File: src/rtl/padding.sv
`default_nettype none
// ============================================================================
//  Module      : padding
//  Description : Zero-padding stage for the CNN feature-map path. Takes a
//                flattened INPUT_SIZE x INPUT_SIZE matrix of 4-bit elements
//                and produces an OUTPUT_SIZE x OUTPUT_SIZE matrix with a
//                one-element zero border, copying one interior row per clock
//                under a start/done handshake.
//  Ports       : clk           - rising-edge clock
//                rst           - asynchronous reset, active low (0 = reset)
//                start         - request, held until done is seen
//                input_matrix  - element (r,c) at [(r*INPUT_SIZE+c)*4 +: 4]
//                output_matrix - registered, element (r,c) at
//                                [(r*OUTPUT_SIZE+c)*4 +: 4]
//                done          - registered completion flag
//  Revision    : 1.0 - initial release
// ============================================================================
module padding #(
  parameter int INPUT_SIZE  = 14,
  parameter int OUTPUT_SIZE = INPUT_SIZE + 2,
  parameter int INPUT_BITS  = INPUT_SIZE * INPUT_SIZE * 4,
  parameter int OUTPUT_BITS = OUTPUT_SIZE * OUTPUT_SIZE * 4
) (
  input  logic                   clk,
  input  logic                   rst,
  input  logic                   start,
  input  logic [INPUT_BITS-1:0]  input_matrix,
  output logic [OUTPUT_BITS-1:0] output_matrix,
  output logic                   done
);

  // Row counter needs at least one bit even for a 1x1 input.
  localparam int c_ROW_W    = (INPUT_SIZE > 1) ? $clog2(INPUT_SIZE) : 1;
  localparam int c_ROW_BITS = INPUT_SIZE * 4;
  localparam logic [c_ROW_W-1:0] c_LAST_ROW = c_ROW_W'(INPUT_SIZE - 1);

  localparam logic [1:0] c_IDLE = 2'd0;
  localparam logic [1:0] c_FILL = 2'd1;
  localparam logic [1:0] c_DONE = 2'd2;

  generate
    if (OUTPUT_SIZE != INPUT_SIZE + 2) begin : g_bad_output_size
      $error("padding: OUTPUT_SIZE must equal INPUT_SIZE+2");
    end
  endgenerate

  logic [1:0]             r_state;
  logic [1:0]             w_state_nxt;
  logic [c_ROW_W-1:0]     r_row;
  logic [INPUT_BITS-1:0]  r_latch;
  logic [OUTPUT_BITS-1:0] r_out;
  logic                   r_done;

  logic w_last_row;
  logic w_load;
  logic w_fill;
  logic w_done_nxt;

  assign w_last_row = (r_row == c_LAST_ROW);

  // --------------------------------------------------------------------------
  // State register
  // --------------------------------------------------------------------------
  always_ff @(posedge clk or negedge rst) begin
    if (!rst) begin
      r_state <= c_IDLE;
    end else begin
      r_state <= w_state_nxt;
    end
  end

  // --------------------------------------------------------------------------
  // Next-state logic
  // --------------------------------------------------------------------------
  always_comb begin
    w_state_nxt = r_state;
    case (r_state)
      c_IDLE:  if (start)      w_state_nxt = c_FILL;
      c_FILL:  if (w_last_row) w_state_nxt = c_DONE;
      c_DONE:  if (!start)     w_state_nxt = c_IDLE;
      default:                 w_state_nxt = c_IDLE;
    endcase
  end

  // --------------------------------------------------------------------------
  // Output / control decode
  // --------------------------------------------------------------------------
  always_comb begin
    w_load     = 1'b0;
    w_fill     = 1'b0;
    w_done_nxt = 1'b0;
    case (r_state)
      c_IDLE: w_load = start;
      c_FILL: begin
        w_fill     = 1'b1;
        w_done_nxt = w_last_row;
      end
      // done stays up only while the requester still holds start.
      c_DONE: w_done_nxt = start;
      default: begin
        w_load     = 1'b0;
        w_fill     = 1'b0;
        w_done_nxt = 1'b0;
      end
    endcase
  end

  // --------------------------------------------------------------------------
  // Datapath: input latch, row counter, padded output, done flag
  // --------------------------------------------------------------------------
  always_ff @(posedge clk or negedge rst) begin
    if (!rst) begin
      r_latch <= '0;
      r_out   <= '0;
      r_row   <= '0;
      r_done  <= 1'b0;
    end else begin
      r_done <= w_done_nxt;
      if (w_load) begin
        // Clearing the whole output here establishes the zero border; the
        // border bits are never written again during FILL.
        r_latch <= input_matrix;
        r_out   <= '0;
        r_row   <= '0;
      end else if (w_fill) begin
        for (int r = 0; r < INPUT_SIZE; r++) begin
          if (r_row == c_ROW_W'(r)) begin
            r_out[((r + 1) * OUTPUT_SIZE + 1) * 4 +: c_ROW_BITS] <=
              r_latch[r * c_ROW_BITS +: c_ROW_BITS];
          end
        end
        // Wraps harmlessly after the last row; reloaded on the next start.
        r_row <= r_row + c_ROW_W'(1);
      end
    end
  end

  assign output_matrix = r_out;
  assign done          = r_done;

endmodule
`default_nettype wire

File: config.mk
export PLATFORM = ihp-sg13g2
export DESIGN_NAME = padding
export DESIGN_NICKNAME = d
export VERILOG_FILES = /design/src/rtl/padding.sv
export SDC_FILE = /design/constraint.sdc
export NUM_CORES = 2
export LEC_CHECK = 0
export BUFFER_PORTS_ARGS = -buffer_cell sg13g2_buf_4
export CAP_MARGIN = 5
export CORE_AREA = 20 20 607 610
export CTS_CLUSTER_SIZE = 5
export DETAILED_ROUTE_END_ITERATION = 10
export DIE_AREA = 0 0 627 630
export SLEW_MARGIN = 20
export SYNTH_ARGS = -nofsm -noshare
export SYNTH_HDL_FRONTEND = slang
export SYNTH_SLANG_ARGS = --single-unit
File: constraint.sdc
create_clock -name clk -period 2.4 [get_ports clk]
set_input_delay 0.36 -clock clk [delete_from_list [all_inputs] [get_ports clk]]
set_output_delay 0.36 -clock clk [all_outputs]
set_load 0.03 [all_outputs]
# Word-level counts from Yosys, hierarchy flattened

Index checks and enable logic that the tools add are counted.

Flip-flop bits (word level): 1575
Input port bits: 787

Add/sub/neg operators: 1
Reductions and logical operators: 32
Equal/unequal tests: 18
Muxes and demuxes: 51

Operator list:

| operator            | count |
|---|---|
| $mux 56             | 42 |
| $reduce_bool 2->1   | 15 |
| $reduce_and 2->1    | 14 |
| $eq 4x4->1 const B  | 6 |
| $eq 4x3->1 const B  | 4 |
| $eq 4x2->1 const B  | 2 |
| $mux 4              | 2 |
| $mux 2              | 3 |
| $ne 2x2->1 const B  | 3 |
| $pmux 2 s3          | 1 |
| $add 4x1->4 const B | 1 |
| $eq 4x1->1 const B  | 1 |
| $logic_not 4->1     | 1 |
| $reduce_and 3->1    | 1 |
| $eq 2x1->1 const B  | 1 |
| $eq 2x2->1 const B  | 1 |
| $logic_not 2->1     | 1 |
| $mux 1              | 2 |
| $pmux 1 s2          | 1 |

# Depth between registers and ports, before layout

Depth in word-level cells: 4
Gate-level depth with buffers: 9

# Worst setup path before layout

Ideal clock, no wire load.

Path kind: input-to-reg
Start: in start
End: reg r_latch[115]
Path slack: 1.233 ns
Arrival: 1.045 ns
Stages on the path: 8
Required time: 2.278 ns
Cells stage by stage: nand2b_1 buf_4 nor2_2 buf_2 buf_8 buf_8 buf_8 mux2_1

Word-level cells in the longest chain between the ends: 1

Ends and longest elaborated chain:

| item                 | line | RTL |
|---|---|---|
| from (decl)          | 26   | `input logic start,` |
| $mux 1               | 92   | `case (r_state)` |
| to (signal assigned) | 122  | `r_latch <= input_matrix;` |
| to (decl)            | 50   | `logic [INPUT_BITS-1:0] r_latch;` |

No other way between the ends.
A chain may end at the register's enable or synchronous reset.

# Worst setup path in the final report

Start: reg r_row[1]
End: reg r_out[420] (netlist: output_matrix[420])

Word-level cells in the longest chain between the ends: 3

Ends and longest elaborated chain:

| item                               | line | RTL |
|---|---|---|
| from (decl)                        | 49   | `logic [c_ROW_W-1:0] r_row;` |
| from (signal assigned)             | 133  | `r_row <= r_row + c_ROW_W'(1);` |
| $eq 4x3->1                         | 127  | `if (r_row == c_ROW_W'(r)) begin` |
| $reduce_bool 2->1 (no source line) | --   |  |
| $reduce_and 2->1 (no source line)  | --   |  |
| to (signal, indexed assignment)    | 128  | `r_out[((r + 1) * OUTPUT_SIZE + 1) * 4 +: c_ROW_BITS] <=` |
| to (decl)                          | 51   | `logic [OUTPUT_BITS-1:0] r_out;` |

No other way between the ends.

==> impl_metrics.sql <==
INSERT INTO impl_metrics (metric_group, metric, value, unit) VALUES
('cells_and_area', 'area_growth_syn_to_layout', '42.2', '%'),
('timing', 'worst_pin_slew', '1.22', 'ns'),
('synthesis', 'main_combinational_cell_family_by_area_after_synthesis', 'multiplexers', ''),
('detailed_routing', 'via_per_inst', '6.30', ''),
('clock_network', 'clk_latency', '0.46', 'ns'),
('floorplanning', 'number_of_tap_cells_inserted', '0', ''),
('cells_and_area', 'design_area', '181000', 'um2'),
('synthesis', 'post_synth_num_cell_types', '24', ''),
('hold_path', 'worst_hold_path_ep', 'r_row[0]', ''),
('synthesis', 'synthTopCellsByCount', '1575 x sg13g2_dfrbpq_1, 1155 x sg13g2_mux2_1, 609 x sg13g2_inv_1, 608 x sg13g2_a21oi_1, 599 x sg13g2_o21ai_1', ''),
('power', 'p_leak', '12.1', 'uW'),
('worst_setup_path', 'worst-endpoint-required', '2.73', 'ns'),
('global_route', 'grt_pass1_wl', '560', 'mm'),
('synthesis', 'syn_avg_cell_area', '22.2', 'um2'),
('synthesis', 'netlist_area', '128000', 'um2'),
('synthesis', 'post_synthesis_compound_gate_area_fraction', '9.77', '%'),
('job', 'timing.max_cap.violations', '0', ''),
('synthesis', 'synth_seq_cells', '1575', ''),
('clock_network', 'cts_htree_levels', '6', ''),
('floorplanning', 'coreArea', '344000', 'um2'),
('clock_network', 'clk_root_buffer_cell', 'sg13g2_buf_16', ''),
('clock_network', 'post_cts_resized', '0', ''),
('power', 'power.combinational.fraction', '25.7', '%'),
('placed_design', 'port-buffer-count', '1571', ''),
('worst_setup_path', 'worstRegToRegCells', '5', ''),
('clock_network', 'clockBufferDepth', '4', ''),
('worst_setup_path', 'crit_buf_inv', '2', ''),
('hold_path', 'holdPathStages', '4', ''),
('worst_setup_path', 'critPathSlowestCell', 'sg13g2_nand4_1', ''),
('synthesis', 'netlist_instances', '5756', ''),
('power', 'power.sequential.fraction', '46.3', '%'),
('worst_setup_path', 'cp_slowest_stage_delay', '0.96', 'ns'),
('timing', 'post-route-worst-setup-slack', '0.358', 'ns'),
('worst_setup_path', 'cells_traversed_along_the_worst_timing_path', 'nor2_2, nand4_1, buf_8, buf_2, mux2_1', ''),
('clock_network', 'cts_tree', 'built', ''),
('detailed_routing', 'final_antenna_net_count', '0', ''),
('power', 'power', '123000', 'uW'),
('timing', 'finalCritPeriodShare', '85.1', '%'),
('power', 'sw_frac_of_total', '26.2', '%'),
('outcome', 'failed_checks', 'max-fanout violations', ''),
('worst_setup_path', 'critical_path_start_end_classification', 'reg2reg', ''),
('worst_setup_path', 'critPathMaxFanout', '8', ''),
('global_route', 'antenna_found_initial', '15', ''),
('placed_design', 'placement.setup.worst_slack', '0.149', 'ns'),
('outcome', 'status', 'complete, but fails checks', ''),
('timing', 'highest_clock_rate', '490', 'MHz'),
('floorplanning', 'floorplan.die_area', '395000', 'um2'),
('power', 'internal_power_component', '90500', 'uW'),
('synthesis', 'synth_simple_gate_area_share', '2.84', '%'),
('clock_network', 'cts_inserted_buffers', '396', ''),
('hold_path', 'hold_path.class', 'in2reg', ''),
('power', 'switching_power', '32100', 'uW'),
('power', 'power_frac_clock', '28.0', '%'),
('worst_setup_path', 'r2r_start', 'r_row[1]', ''),
('hold_path', 'hold_start', 'start', ''),
('synthesis', 'synth_xor_xnor_area_share', '0', '%'),
('clock_network', 'post_cts.repair.setup_buffers', '0', ''),
('detailed_routing', 'drt-wirelength-per-cell', '45.0', 'um'),
('worst_setup_path', 'timing.critical_path.max_delay_family', 'simple AND/OR/NAND/NOR gates', ''),
('synthesis', 'synth_top_cell_by_area', 'sg13g2_dfrbpq_1', ''),
('timing', 'timing.max_slew.rel_slack', '51.4', '%'),
('synthesis', 'synth-seq-area-share', '60.5', '%'),
('worst_setup_path', 'end_kind', 'register', ''),
('clock_network', 'numClockSinks', '1575', ''),
('power', 'p_per_area', '676', 'nW/um2'),
('synthesis', 'synthFlopType', 'sg13g2_dfrbpq_1', ''),
('placed_design', 'dp_hpwl', '324', 'mm'),
('synthesis', 'top_count_cell_post_synth', 'sg13g2_dfrbpq_1', ''),
('global_route', 'grt_pass1_vias', '59551', ''),
('timing', 'totalNegativeSetupSlack', '0', 'ns'),
('timing', 'drv_fanout', '1', '');
-- worst max path at each step --
stage | from | slack (ns) | to | depth (start not counted)
floorplan | start | 1.23 | r_latch[115] | 8
global placement | r_row[1] | 0.19 | output_matrix[420] | 5
detailed placement | r_row[1] | 0.15 | output_matrix[420] | 5
CTS | r_row[1] | 0.12 | output_matrix[400] | 5
global route | r_row[1] | 0.02 | output_matrix[391] | 5
finish | r_row[1] | 0.36 | output_matrix[420] | 5
-- cell type report --
| type | instances | area, um2 | area share, % |
|---|---|---|---|
| multi-input cells | 2816 | 37000 | 20.4 |
| repair buffers | 3427 | 44000 | 24.2 |
| inverters | 609 | 3310 | 1.83 |
| flip-flops and latches | 1575 | 77200 | 42.5 |
| clock buffers | 401 | 18200 | 10.0 |
| diodes | 4 | 21.8 | 0.0120 |
| tie cells | 240 | 1740 | 0.960 |
-- routing by layer --
layer   GRT usage (%)  wire (um)  vias up
Metal1              -          -    27397
Metal2           30.4     208000    27934
Metal3           20.9     184000     1801
Metal4          0.778      15700       52
Metal5              0        535        -
-- worst register-to-register path: cells and delay by family, from the launching register on --
| family | cells | stage delay [ns] |
|---|---|---|
| buf+inv | 2 | 0.47 |
| flops | 1 | 0.24 |
| mux | 1 | 0.16 |
| simple gates | 2 | 1.04 |
-- power by group through the flow --
stage | clock [uW] | sequential (uW) | combinational, uW
finish | 34300 | 56800 | 31600
global route | 35400 | 57500 | 33600
CTS | 34200 | 56600 | 31300
detailed placement | 0 | 56800 | 30100
global placement | 0 | 56700 | 29700
floorplan | 0 | 58700 | 15900
-- registers in the layout, indices dropped and copies added, names as in the netlist --
signal         cells
r_state            2
done               1
r_row              4
output_matrix    784
r_latch          784
-- metrics by stage --
stage	instances	utilization [%]	hold slack, ns
after global placement	7883	43.8	0.278
after detailed placement	7883	43.8	0.282
after floorplan	5995	-	0.269
after CTS	9068	52.8	0.0588
final	9072	52.8	0.201
after global routing	9072	52.8	0.107
-- layout by cell type, fill, tap and decap left out --
master and instances:
sg13g2_and3_2 5, sg13g2_nand4_1 304, sg13g2_buf_16 402, sg13g2_o21ai_1 599, sg13g2_nor3_1 1, sg13g2_nand2_1 1
sg13g2_dfrbpq_1 1575, sg13g2_and3_1 2, sg13g2_nand3_1 8, sg13g2_buf_8 18, sg13g2_dlygate4sd3_1 784, sg13g2_buf_1 965
sg13g2_a21o_1 119, sg13g2_a21oi_1 608, sg13g2_mux2_1 1155, sg13g2_nor2b_2 4, sg13g2_nor2b_1 1, sg13g2_inv_1 609
sg13g2_nor2_1 4, sg13g2_tielo 240, sg13g2_buf_2 68, sg13g2_buf_4 1591, sg13g2_and2_1 1, sg13g2_antennanp 4
sg13g2_nand2b_1 2, sg13g2_nor2_2 2
-- logic make-up (layout without fill, tap and decap cells) --
group | after synthesis | count (layout)
AND/OR/NAND/NOR | 335 | 335
AO/OA/AOI/OAI | 1326 | 1326
other | 1 | 244
multiplexers | 1155 | 1155
buffers and inverters | 1364 | 4437
flip-flops | 1575 | 1575
No activity file was read; power rests on OpenSTA's default activity.
